`src/rtl/ysyx_22040895_if_id.sv`:
```
// IF/ID stage register: two-entry skid buffer between IFU and IDU.
// It also keeps a delivered-beat counter and a saturating downstream-stall counter.
module ysyx_22040895_if_id #(
  parameter int INST_W      = 32,
  parameter int ADDR_W      = 64,
  parameter int STALL_CNT_W = 32
) (
  input  logic                   clk,
  input  logic                   rst,
  input  logic                   in_valid_i_ifid,
  output logic                   in_ready_o_ifid,
  input  logic [INST_W-1:0]      in_inst_i_ifid,
  input  logic [ADDR_W-1:0]      in_pc_i_ifid,
  input  logic                   flush_i_ifid,
  output logic                   out_valid_o_ifid,
  input  logic                   out_ready_i_ifid,
  output logic [INST_W-1:0]      out_inst_o_ifid,
  output logic [ADDR_W-1:0]      out_pc_o_ifid,
  output logic [63:0]            inst_cnt_o_ifid,
  output logic [STALL_CNT_W-1:0] stall_cnt_o_ifid
);

  typedef enum logic [1:0] {
    EMPTY = 2'd0,
    ONE   = 2'd1,
    FULL  = 2'd2
  } state_e;

  state_e                 state_q, state_d;
  logic [INST_W-1:0]      mainInst_q, mainInst_d, skidInst_q, skidInst_d;
  logic [ADDR_W-1:0]      mainPc_q, mainPc_d, skidPc_q, skidPc_d;
  logic [63:0]            instCnt_q, instCnt_d;
  logic [STALL_CNT_W-1:0] stallCnt_q, stallCnt_d;
  logic                   push, pop;

  // Handshake flags come from registered state only, so ready never sees out_ready.
  assign out_valid_o_ifid = (state_q != EMPTY);
  assign in_ready_o_ifid  = (state_q != FULL);
  assign push             = in_valid_i_ifid & in_ready_o_ifid;
  assign pop              = out_valid_o_ifid & out_ready_i_ifid;

  assign out_inst_o_ifid  = mainInst_q;
  assign out_pc_o_ifid    = mainPc_q;
  assign inst_cnt_o_ifid  = instCnt_q;
  assign stall_cnt_o_ifid = stallCnt_q;

  always_comb begin
    state_d    = state_q;
    mainInst_d = mainInst_q;
    mainPc_d   = mainPc_q;
    skidInst_d = skidInst_q;
    skidPc_d   = skidPc_q;
    instCnt_d  = instCnt_q + (pop ? 64'd1 : 64'd0);
    stallCnt_d = stallCnt_q;
    if (out_valid_o_ifid && !out_ready_i_ifid && (stallCnt_q != '1)) begin
      stallCnt_d = stallCnt_q + STALL_CNT_W'(1);
    end

    case (state_q)
      EMPTY: begin
        if (push) begin
          state_d    = ONE;
          mainInst_d = in_inst_i_ifid;
          mainPc_d   = in_pc_i_ifid;
        end
      end
      ONE: begin
        if (push && pop) begin
          mainInst_d = in_inst_i_ifid;
          mainPc_d   = in_pc_i_ifid;
        end else if (push) begin
          state_d    = FULL;
          skidInst_d = in_inst_i_ifid;
          skidPc_d   = in_pc_i_ifid;
        end else if (pop) begin
          state_d = EMPTY;
        end
      end
      FULL: begin
        if (pop) begin
          state_d    = ONE;
          mainInst_d = skidInst_q;
          mainPc_d   = skidPc_q;
        end
      end
      default: state_d = EMPTY;
    endcase

    // A redirect drops everything held and the incoming beat; data registers may keep stale values.
    if (flush_i_ifid) begin
      state_d    = EMPTY;
      mainInst_d = mainInst_q;
      mainPc_d   = mainPc_q;
      skidInst_d = skidInst_q;
      skidPc_d   = skidPc_q;
    end
  end

  always_ff @(posedge clk) begin
    if (rst) begin
      state_q    <= EMPTY;
      mainInst_q <= '0;
      mainPc_q   <= '0;
      skidInst_q <= '0;
      skidPc_q   <= '0;
      instCnt_q  <= '0;
      stallCnt_q <= '0;
    end else begin
      state_q    <= state_d;
      mainInst_q <= mainInst_d;
      mainPc_q   <= mainPc_d;
      skidInst_q <= skidInst_d;
      skidPc_q   <= skidPc_d;
      instCnt_q  <= instCnt_d;
      stallCnt_q <= stallCnt_d;
    end
  end

endmodule

```
`config.mk`:
```
export PLATFORM = asap7
export DESIGN_NAME = ysyx_22040895_if_id
export DESIGN_NICKNAME = d
export VERILOG_FILES = /design/src/rtl/ysyx_22040895_if_id.sv
export SDC_FILE = /design/constraint.sdc
export NUM_CORES = 1
export LEC_CHECK = 0
export BUFFER_PORTS_ARGS = -buffer_cell BUFx4_ASAP7_75t_R
export CORE_MARGIN = 2
export CORE_UTILIZATION = 54
export CORNER = WC
export CTS_BUF_LIST = BUFx16f_ASAP7_75t_R
export CTS_CLUSTER_DIAMETER = 50
export CTS_CLUSTER_SIZE = 10
export DETAILED_ROUTE_END_ITERATION = 8
export PLACE_DENSITY = 0.75
export SLEW_MARGIN = 20
export SYNTH_ARGS = -nofsm -noshare
export SYNTH_HDL_FRONTEND = slang
export SYNTH_SLANG_ARGS = --single-unit
export TNS_END_PERCENT = 100
```
`constraint.sdc`:
```
# times in ps, capacitances in fF
create_clock -name clk -period 1350 [get_ports clk]
set_input_delay 135 -clock clk [delete_from_list [all_inputs] [get_ports clk]]
set_output_delay 135 -clock clk [all_outputs]
set_load 5 [all_outputs]
```
* Yosys cells after proc, flatten, opt, wreduce, memory -nomap -nowiden
Cells that the tools add are included.
Operators by class: $add $sub $neg 2, multipliers 0, divide/modulo/power cells 0, order comparisons 0, equality and inequality tests 9, shift operators 0, multiplexer cells 15, bitwise logic cells 4, reductions and logical operators 11
Operators by type and width (number):
- 64-bit 2-to-1 mux | 3
- 64-bit case mux with 3 select lines | 1
- 32-bit 2-to-1 mux | 3
- 32-bit case mux with 3 select lines | 1
- 64-bit by 1-bit adder with 64-bit output | 1
- 32-bit by 1-bit adder with 32-bit output (second input constant) | 1
- 32-bit inequality test (second input constant) | 1
- 2-bit 2-to-1 mux | 5
- 2-bit inequality test (second input constant) | 5
- 4-bit AND reduction | 2
- 2-bit case mux with 3 select lines | 1
- 5-bit AND reduction | 1
- 1-bit logical AND | 3
- 3-bit inequality test (second input constant) | 1
- 3-bit nonzero test | 1
- 1-bit bitwise AND | 2
- 2-bit by 1-bit == test with 1-bit output (second input constant) | 1
- 2-bit == test (second input constant) | 1
- 2-bit logical NOT | 1
- 1-bit inverter | 2
- 2-bit nonzero test | 1
- 2-bit OR reduction | 1
- 1-bit logical NOT | 1
- 1-bit 2-to-1 mux | 1
Word-level totals: bits in registers 290, bits in latches 0, bits in writable memories 0, memory bits (read-only) 0, input port bits 101, output and inout port bits 194, logic and storage cells 48, memories kept 0

* Depth between registers and ports, before layout
Gate-level depths: netlist of the first run.
word-level depth 6, depth in mapped cells 9, depth with buffers taken out 6

* Worst setup path after synthesis of the first run
Ideal clock, no wire load.
kind in2reg, from input port out_ready_i_ifid, to register instCnt_q[50] (netlist: inst_cnt_o_ifid[50]), library setup time 30.0 ps, arrival 503.6 ps, required time 1320.0 ps, slack 816.5 ps, cell stages on the path 8, buffers on the path 3, cells stage by stage BUFx3 > INVx1 > OR5x1 > BUFx3 > OR5x1 > BUFx6f > OR5x1 > OAI21x1
Between the ends: longest elaborated chain between the ends 3
RTL lines:
- from (decl) | RTL line 16 | input logic out_ready_i_ifid,
- 1-bit bitwise AND | RTL line 40 | assign pop = out_valid_o_ifid & out_ready_i_ifid;
- 1-bit 2-to-1 mux | RTL line 53 | instCnt_d = instCnt_q + (pop ? 64'd1 : 64'd0);
- 64-bit by 1-bit adder with 64-bit output | RTL line 53
- to (signal assigned) | RTL line 114 | instCnt_q <= instCnt_d;
- to (decl) | RTL line 32 | logic [63:0] instCnt_q, instCnt_d;
No other way between the ends. A chain may end at the register's enable or synchronous reset.

* Worst setup path in the final report of the first run
from register state_q[1], to register mainPc_q[21] (netlist: out_pc_o_ifid[21])
Between the ends: longest elaborated chain between the ends 5, elaborated cells on any way between the ends 14, classes of those cells 6 x eq/ne; 1 x mux; 2 x bitwise; 5 x reduce/logical
RTL lines:
- from (decl) | RTL line 29 | state_e state_q, state_d;
- from (signal assigned) | RTL line 109 | state_q <= state_d;
- 2-bit inequality test / 2-bit nonzero test (equally long branches) | RTL line 38, 37
- 1-bit bitwise AND, on equally long branches | RTL line 39, 40
- 1-bit logical AND | RTL line 68 | if (push && pop) begin
- 2-bit inequality test (no source line)
- 5-bit AND reduction (no source line)
- to (signal assigned) | RTL line 111 | mainPc_q <= mainPc_d;
- to (decl) | RTL line 31 | logic [ADDR_W-1:0] mainPc_q, mainPc_d, skidPc_q, skidPc_d;
Several ways; a longest one is shown, not always the timed one.

==> impl_metrics.csv, run 1 <==
group,metric,value,unit
worst_setup_path,crit_chain,"INVx1 > NAND2x1 > BUFx2 > BUFx5 > BUFx16f > BUFx16f > OR2x2 > AND4x1 > AOI211x1",
timing,tightest_slew,235,ps
clock_tree,cts_htree_levels,2,
grt,grt_overflow,0,
pwr,finalPower,0.500,mW
synthesis,syn_area_per_cell,0.126,um2
clock_tree,postCtsSetupRepairBufs,0,
clock_tree,cts_buffers,34,
die,dieArea,590,um2
synthesis,synthFlopType,"DFFHQNx1",
worst_setup_path,reg2reg_depth,9,
die,ios,295,
grt,grt_pass1_wl,8.07,mm
cells_and_area,multi_input_area,111,um2
timing,rsz0062_at_grt,"no",
detailed_routing,routed_via_density,7.95,
cells_and_area,antenna_cells,0,
worst_setup_path,critical_path_required,1429,ps
pwr,power.leakage,3600,nW
timing,finalHoldViolations,0,
worst_setup_path,end_kind,"flip-flop",
synthesis,synth_fp_nets,1868,
worst_setup_path,reg2reg_to,"out_pc_o_ifid[21]$_SDFFE_PP0P_",
synthesis,synth_seq_cells,290,
cells_and_area,fin_nets,1989,
clock_tree,postCtsResizedCells,0,
min_path,hold_path_depth,3,
timing,whs,78.7,ps
worst_setup_path,cp.arrival,687,ps
clock_tree,cts_hold_buf,0,
worst_setup_path,crit_buf_inv,5,
placement,dp_hpwl,3.65,mm
timing,setup_viol,0,
cells_and_area,fillCellCount,2061,
worst_setup_path,r2r_start,"state_q[1]$_SDFFE_PP0P_",
pwr,powerDensity,1950,mW/mm2
worst_setup_path,crit_path_start_kind,"flip-flop",
clock_tree,cts_tree,"done",
synthesis,async_flop_share,0,%
timing,period_needed,608,ps
timing,clock_skew,11.3,ps
min_path,hp-start,"flush_i_ifid",
worst_setup_path,cp_top_family,"buffers and inverters",
pwr,peakVddDrop,973,uV
clock_tree,clock_sinks,290,
clock_tree,cts.path.max_buffers,3,
die,design.core.area,404,um2
worst_setup_path,slowest_stage,"DFFHQNx1",
die,placementRows,74,
die,fp.dieW,24.3,um
timing,tns,0,ps
min_path,min_to,"state_q[1]$_SDFFE_PP0P_",
cells_and_area,drive_above_1_share,34.7,%
job,drv_cap,0,
clock_tree,clock_latency,105,ps
cells_and_area,seq_area,84.6,um2
grt,grt_max_degree,102,
grt,grt.total_usage,10.4,%
timing,maxSlewViolCount,0,
placement,portBuffers,294,
detailed_routing,wire_per_inst,2.61,um
placement,dp_slack,722,ps
timing,fmaxAchievable,1640,MHz
worst_setup_path,max_stage_delay,107,ps
synthesis,ys_types,32,
synthesis,synth_warnings,1,
timing,slew_headroom,26.6,%
min_path,min_path_type,"in -> reg",
worst_setup_path,crit_top_cell,"BUFx16f",
detailed_routing,vias,16200,
cells_and_area,syn2layout_area_growth,15.7,%
worst_setup_path,reg2reg_slack,742,ps
synthesis,synthesis.area,222,um2
detailed_routing,wirelength,5.31,mm
detailed_routing,drt_pre_antenna_iters,4,
die,die_h,24.3,um
die,start_util,55.1,%
outcome,outcome,"finished, final reports clean",
worst_setup_path,path_max_fanout,38,
placement,gp_congestion,0.613,
timing,finalWorstSetupSlack,742,ps
detailed_routing,drt_iter0_markers,418,
worst_setup_path,crit_type,"reg -> reg",
synthesis,ys_seq_area_share,38.1,%
clock_tree,cts.reportedPaths.clkPinSlew,15,ps
detailed_routing,drc_errors,0,
synthesis,synthCells,1767,
detailed_routing,ant_nets,0,
timing,final.period_utilization,45.1,%
grt,grt_pass1_vias,14900,
clock_tree,cts_root_buf,"BUFx16f",
-- cell families after synthesis --
| logic type | Yosys count | synth area share, % |
|---|---|---|
| xor+xnor | 19 | 1.38 |
| simple gates | 713 | 30.3 |
| buf+inv | 444 | 12.0 |
| compound gates | 301 | 18.2 |
| flops | 290 | 38.1 |
-- layout make-up --
cell class	count	share of cell area, %
clock buffer	35	4.37
clock inverter	2	0.295
inverter	207	3.56
multi-input combinational	1033	43.1
sequential	290	32.9
tap	148	1.68
timing repair buffer	322	14.1
-- power by group --
part           total (mW)  internal, mW  switching, mW
combinational      0.0606        0.0258         0.0322
clock               0.223         0.140         0.0829
sequential          0.217         0.211        0.00442
-- state kept, by name (all words and copies together), names as in the netlist --
name	flops
inst_cnt_o_ifid	64
state_q	2
skidInst_q	32
out_pc_o_ifid	64
skidPc_q	64
out_inst_o_ifid	32
stall_cnt_o_ifid	32
-- per-stage QoR --
step / cells / utilization [%] / instance area (um2)
after floorplan: 1767 / - / 222
after global placement: 1985 / 59.6 / 240
after detailed placement: 1985 / 59.6 / 240
after CTS: 2022 / 62.5 / 252
after global routing: 2037 / 63.7 / 257
final: 2037 / 63.7 / 257
-- layer usage --
metal	wire length [um]	track usage, %
M2	1880	22.5
M7	0	0
M5	321	3.94
M4	631	4.29
M6	0	0
M3	2470	20.4
-- synthesized netlist by cell type, types with 32 or more instances --
cell type	n	area share, %
AND3x1	39	1.5
AND4x1	103	4.7
AOI211x1	99	7.8
BUFx2	222	7.3
DFFHQNx1	290	38
INVx1	206	4.1
NAND2x1	202	8.0
OA211x2	103	5.4
OR2x2	125	4.9
OR3x1	60	2.4
OR4x1	72	3.3
OR5x1	32	1.7
-- worst register-to-register path: stages (launching register included) --
cell and delay [ps]:
DFFHQNx1 107, INVx1 36, NAND2x1 31, BUFx2 100, BUFx5 88, BUFx16f 50
BUFx16f 49, OR2x2 59, AND4x1 46, AOI211x1 18
-- cell usage in the layout, fill, tap and decap left out, types with 2 or more instances in the layout --
cell	netlist	layout
OR5x1	32	32
OAI21x1	30	30
NOR3x1	15	15
AND4x1	103	103
AND3x1	39	39
OR2x2	125	125
BUFx16f	0	44
AOI211x1	99	99
OA21x2	16	16
NAND3x1	2	2
BUFx2	222	4
NOR2x1	30	30
OA211x2	103	103
BUFx24	0	2
BUFx4	0	293
OR3x1	60	60
OA31x2	5	5
BUFx5	0	6
INVx4	0	2
BUFx10	0	2
INVx1	206	204
AND2x2	23	23
AOI21x1	13	13
AO21x1	31	31
OR4x1	72	72
BUFx6f	3	3
XNOR2x2	18	18
CKINVDCx11	0	2
BUFx12f	0	2
DFFHQNx1	290	290
NAND2x1	202	202
AND5x1	9	9
-- how the worst max path moves through the flow --
stage,cells after the start,slack [ps],startpoint,endpoint
2_1_floorplan,8,816,out_ready_i_ifid,inst_cnt_o_ifid[50]$_SDFF_PP0_
3_3_place_gp,5,726,rst,stall_cnt_o_ifid[29]$_SDFFE_PP0P_
3_5_place_dp,5,722,rst,stall_cnt_o_ifid[29]$_SDFFE_PP0P_
4_1_cts,4,714,state_q[1]$_SDFFE_PP0P_,in_ready_o_ifid
5_1_grt,9,719,state_q[1]$_SDFFE_PP0P_,out_pc_o_ifid[11]$_SDFFE_PP0P_
6_report,9,742,state_q[1]$_SDFFE_PP0P_,out_pc_o_ifid[21]$_SDFFE_PP0P_
Note: power is estimated with default switching activity, not from simulation.
==> run 2, diff against run 1 <==
Settings changed: ABC_AREA set to 1.
Clock period 1350 ps to 600 ps, I/O delays scaled along.
==> impl_metrics.csv, run 2 <==
group,metric,value,unit
outcome,outcome,"finished, final reports clean",
detailed_routing,ant_nets,0,
die,fp.dieW,25.2,um
worst_setup_path,crit_buf_inv,4,
grt,grt_max_degree,89,
timing,slew_headroom,27.7,%
detailed_routing,drt_iter0_markers,401,
clock_tree,cts_htree_levels,2,
cells_and_area,syn2layout_area_growth,12.4,%
synthesis,synth_seq_cells,290,
synthesis,ys_seq_area_share,34.7,%
synthesis,yosysTopAreaCell,"DFFHQNx1",
die,start_util,54.6,%
clock_tree,cts_buffers,34,
worst_setup_path,cp_top_family,"buffers and inverters",
placement,place_area,260,um2
timing,rsz0062_at_grt,"no",
clock_tree,cts_root_buf,"BUFx16f",
detailed_routing,drt_pre_antenna_iters,4,
pwr,peakVddDrop,3110,uV
cells_and_area,final_cell_mix,"INVx1 (387), NAND2x1 (362), BUFx4 (294), DFFHQNx1 (290), OA211x2 (174)",
timing,tns,0,ps
clock_tree,cts_tree,"done",
worst_setup_path,slowest_stage,"DFFHQNx1",
timing,clock_skew,10.4,ps
placement,portBuffers,294,
clock_tree,cts.path.max_buffers,3,
grt,grt_pass1_vias,15300,
synthesis,synth_commonest_cells,"INVx1 (389), NAND2x1 (362), DFFHQNx1 (290)",
detailed_routing,wirelength,5.11,mm
timing,finalHoldViolations,0,
cells_and_area,fin_nets,2338,
cells_and_area,drive_above_1_share,35.7,%
synthesis,synth.top_cell.area_share,34.7,%
die,design.core.area,446,um2
grt,grt_pass1_wl,7.97,mm
synthesis,synth_fp_nets,2252,
synthesis,async_flop_share,0,%
grt,grt_overflow,0,
synthesis,synthesis.area,243,um2
synthesis,synthCells,2151,
timing,tightest_slew,231,ps
grt,grt.total_usage,9.41,%
clock_tree,clock_latency,103,ps
timing,final.period_utilization,93.0,%
worst_setup_path,crit_type,"reg -> out",
timing,period_needed,558,ps
synthesis,synthFlopType,"DFFHQNx1",
worst_setup_path,end_kind,"primary output",
placement,dp_slack,84.4,ps
placement,gp_congestion,0.559,
die,dieArea,637,um2
pwr,powerDensity,4010,mW/mm2
die,placementRows,78,
die,ios,295,
detailed_routing,vias,16400,
detailed_routing,routed_via_density,6.86,
cells_and_area,final_common_cell,"INVx1",
timing,maxSlewViolCount,0,
cells_and_area,antenna_cells,0,
synthesis,post-synth-top-count-cell,"INVx1",
worst_setup_path,path_max_fanout,19,
worst_setup_path,max_stage_delay,97,ps
synthesis,syn_area_per_cell,0.113,um2
worst_setup_path,crit_chain,"INVx1 > NOR2x1 > INVx2 > BUFx2 > BUFx4",
worst_setup_path,cp.arrival,498,ps
clock_tree,postCtsSetupRepairBufs,0,
pwr,power.leakage,3820,nW
placement,dp_hpwl,3.85,mm
min_path,min_path_type,"in -> reg",
worst_setup_path,critical_path_required,540,ps
worst_setup_path,crit_path_start_kind,"flip-flop",
die,die_h,25.2,um
job,drv_cap,0,
clock_tree,cts.reportedPaths.clkPinSlew,14,ps
detailed_routing,drc_errors,0,
cells_and_area,final_area,274,um2
synthesis,synth_warnings,1,
timing,setup_viol,0,
clock_tree,clock_sinks,290,
detailed_routing,wire_per_inst,2.13,um
cells_and_area,fillCellCount,2319,
timing,finalWorstSetupSlack,41.9,ps
synthesis,ys_types,33,
timing,fmaxAchievable,1790,MHz
synthesis,yosys-top-cells-area,"DFFHQNx1 (35%), NAND2x1 (13%), OA211x2 (8.3%)",
run 2: layout make-up:
| type | instances | area [um2] | area share [%] |
|---|---|---|---|
| clock buffer | 35 | 11.2 | 4.10 |
| clock inverter | 2 | 0.758 | 0.277 |
| inverter | 405 | 18.1 | 6.60 |
| multi-input combinational | 1183 | 120 | 44.0 |
| sequential | 290 | 84.6 | 30.9 |
| tap | 156 | 4.55 | 1.66 |
| timing repair buffer | 323 | 34.1 | 12.5 |
run 2: logic make-up after synthesis:
logic type	after synthesis	share of synthesized area, %
buf+inv	678	15.8
compound gates	402	18.3
flops	290	34.7
xor+xnor	20	1.34
simple gates	761	29.9
run 2: worst paths after layout:
kind / startpoint / endpoint / slack [ps] / cells past startpoint
setup / recovery: state_q[0]$_SDFFE_PP0P_ / in_ready_o_ifid / 42 / 5
setup reg to reg: state_q[0]$_SDFFE_PP0P_ / out_pc_o_ifid[48]$_SDFFE_PP0P_ / 69 / 9
hold / removal: flush_i_ifid / state_q[0]$_SDFFE_PP0P_ / 11 / 3
hold reg to reg: stall_cnt_o_ifid[31]$_SDFFE_PP0P_ / stall_cnt_o_ifid[31]$_SDFFE_PP0P_ / 84 / 1
run 2: where the power goes:
part | internal (mW) | switching [mW] | leakage, nW
logic | 0.0557 | 0.0635 | 2810
clock network | 0.315 | 0.185 | 255
registers | 0.472 | 0.00367 | 752
run 2: through the flow:
step	utilization, %	hold WS [ps]	total power, mW	cells
3_5_place_dp	58.4	83.9	0.609	2352
6_report	61.4	11.0	1.10	2394
2_1_floorplan	-	74.3	0.581	2151
5_1_grt	61.4	7.74	1.13	2394
4_1_cts	61.1	1.59	1.10	2390
3_3_place_gp	58.4	83.4	0.609	2352
run 2: timing repair:
action | 4_1_cts | 5_1_grt
gates resized for setup | 0 | 0
hold endpoints to repair | 1 | 0
hold buffers | 1 | 0
run 2: worst reg2reg max path, stage by stage (launching register included):
cell and delay, ps:
DFFHQNx1 97, INVx1 42, NOR2x1 47, BUFx5 75
BUFx16f 60, BUFx16f 49, NAND2x1 43, OA21x2 37
NAND2x1 13, OA211x2 57
run 2: per-layer routing:
layer	global-route usage (%)	vias up	wire length [um]
M2	20.8	8700	1950
M4	3.76	225	556
M5	3.30	0	266
M1	-	6654	-
M7	0	-	0
M3	18.2	852	2340
M6	0	0	0
==> run 3, diff against run 2 <==
Settings changed: CELL_PAD_IN_SITES_DETAIL_PLACEMENT set to 0, CELL_PAD_IN_SITES_GLOBAL_PLACEMENT set to 1, CORE_UTILIZATION 54 to 45, PLACE_DENSITY 0.75 to 0.8.
==> impl_metrics.csv, run 3 (same netlist as run 2, synthesis figures left out) <==
group,metric,value,unit
cells_and_area,syn2layout_area_growth,12.1,%
pwr,clockPowerShare,45.7,%
die,fp.dieW,27.3,um
clock_tree,clock_sinks,290,
worst_setup_path,crit_path_start_kind,"flip-flop",
pwr,powerDensity,4040,mW/mm2
timing,period_needed,507,ps
placement,portBuffers,294,
worst_setup_path,end_kind,"flip-flop",
die,ios,295,
detailed_routing,vias,16300,
clock_tree,cts_hold_buf,0,
die,placementRows,85,
detailed_routing,wire_per_inst,2.23,um
clock_tree,postCtsResizedCells,0,
cells_and_area,final_cell_mix,"INVx1 (387), NAND2x1 (362), BUFx4 (294), DFFHQNx1 (290), OA211x2 (174)",
die,start_util,45.8,%
placement,gp_congestion,0.565,
placement,place_area,261,um2
timing,setup_viol,0,
pwr,p_int,0.842,mW
detailed_routing,wirelength,5.37,mm
cells_and_area,antenna_cells,0,
timing,fmaxAchievable,1970,MHz
worst_setup_path,crit_type,"reg -> reg",
timing,finalHoldViolations,0,
timing,whs,6.98,ps
grt,grt_pass1_vias,15100,
timing,maxSlewViolCount,0,
timing,final.period_utilization,84.5,%
clock_tree,cts.reportedPaths.clkPinSlew,15,ps
pwr,swShare,23.2,%
pwr,finalPower,1.10,mW
detailed_routing,m4WireLength,593,um
clock_tree,cts_root_buf,"BUFx16f",
pwr,seqPwrFrac,43.3,%
timing,tightest_slew,244,ps
pwr,power.leakage,3750,nW
pwr,pwr-share-comb,11.1,%
clock_tree,cts.path.max_buffers,3,
outcome,outcome,"finished, final reports clean",
pwr,power.switching,0.255,mW
clock_tree,postCtsSetupRepairBufs,0,
worst_setup_path,reg2reg_slack,93,ps
detailed_routing,ant_nets,0,
cells_and_area,drive_above_1_share,35.6,%
grt,grt_max_degree,75,
detailed_routing,drt_iter0_markers,307,
clock_tree,cts_tree,"done",
grt,grt.total_usage,8.50,%
detailed_routing,drt_pre_antenna_iters,4,
clock_tree,clock_latency,103,ps
cells_and_area,final_common_cell,"INVx1",
cells_and_area,final_area,273,um2
die,dieArea,743,um2
detailed_routing,drt-m2-wl,2.04,mm
timing,clock_skew,9.61,ps
timing,tns,0,ps
clock_tree,cts_buffers,34,
worst_setup_path,cp.arrival,596,ps
cells_and_area,fin_nets,2335,
worst_setup_path,critical_path_required,689,ps
placement,dp_hpwl,4.04,mm
grt,grt_pass1_wl,8.12,mm
timing,rsz0062_at_grt,"no",
die,die_h,27.3,um
grt,grt_overflow,0,
min_path,min_path_type,"in -> reg",
job,drv_cap,0,
detailed_routing,dr_wl_m3,2.45,mm
die,design.core.area,532,um2
pwr,peakVddDrop,2000,uV
detailed_routing,routed_via_density,6.77,
worst_setup_path,path_max_fanout,44,
timing,slew_headroom,23.6,%
clock_tree,cts_htree_levels,2,
detailed_routing,drc_errors,0,
run 3: cell types whose count changed in the layout (fill, tap and decap cells not counted):
cell / delta
BUFx6f: -3
BUFx3: -1
BUFx16f: -3
BUFx5: +5
BUFx24: -1
run 3: cell type report:
class                           count  area [um2]
Timing Repair Buffer              320        32.8
Multi-Input combinational cell   1183         120
Clock inverter                      2       0.758
Tap cell                          170        4.96
Inverter                          405        18.1
Sequential cell                   290        84.6
Clock buffer                       35        11.2
Fill cell                        2857         259
run 3: worst paths after layout:
| check | start | end | cells past startpoint |
|---|---|---|---|
| setup / recovery | state_q[0]$_SDFFE_PP0P_ | out_pc_o_ifid[14]$_SDFFE_PP0P_ | 8 |
| hold / removal | in_valid_i_ifid | state_q[0]$_SDFFE_PP0P_ | 3 |
| setup reg to reg | state_q[0]$_SDFFE_PP0P_ | out_pc_o_ifid[14]$_SDFFE_PP0P_ | 8 |
| hold reg to reg | stall_cnt_o_ifid[31]$_SDFFE_PP0P_ | stall_cnt_o_ifid[31]$_SDFFE_PP0P_ | 1 |
run 3: power groups by stage:
stage	sequential (mW)	clock [mW]	combinational [mW]
2_1_floorplan	0.487	0	0.0944
3_3_place_gp	0.487	0	0.123
3_5_place_dp	0.487	0	0.123
4_1_cts	0.476	0.510	0.123
5_1_grt	0.476	0.526	0.128
6_report	0.476	0.503	0.122
run 3: stage by stage:
stage	setup slack (ps)	utilization, %	instances
after floorplan	156	-	2151
after global placement	98.7	49.0	2366
after detailed placement	95.6	49.1	2368
after CTS	86.3	51.3	2405
after global routing	70.2	51.3	2405
final	93.2	51.3	2405
run 3: worst max-delay path, stage by stage (launching register included):
cell and delay (ps):
DFFHQNx1 98, INVx1 42, NOR2x1 35, BUFx6f 59, BUFx5 87, NAND2x1 35
OA21x2 38, NAND2x1 13, OA211x2 58
run 3: layer usage:
layer	up-vias	track usage, %
M1	6649	-
M2	8580	18.4
M3	832	16.6
M4	226	3.76
M5	2	2.75
M6	0	0
M7	-	0
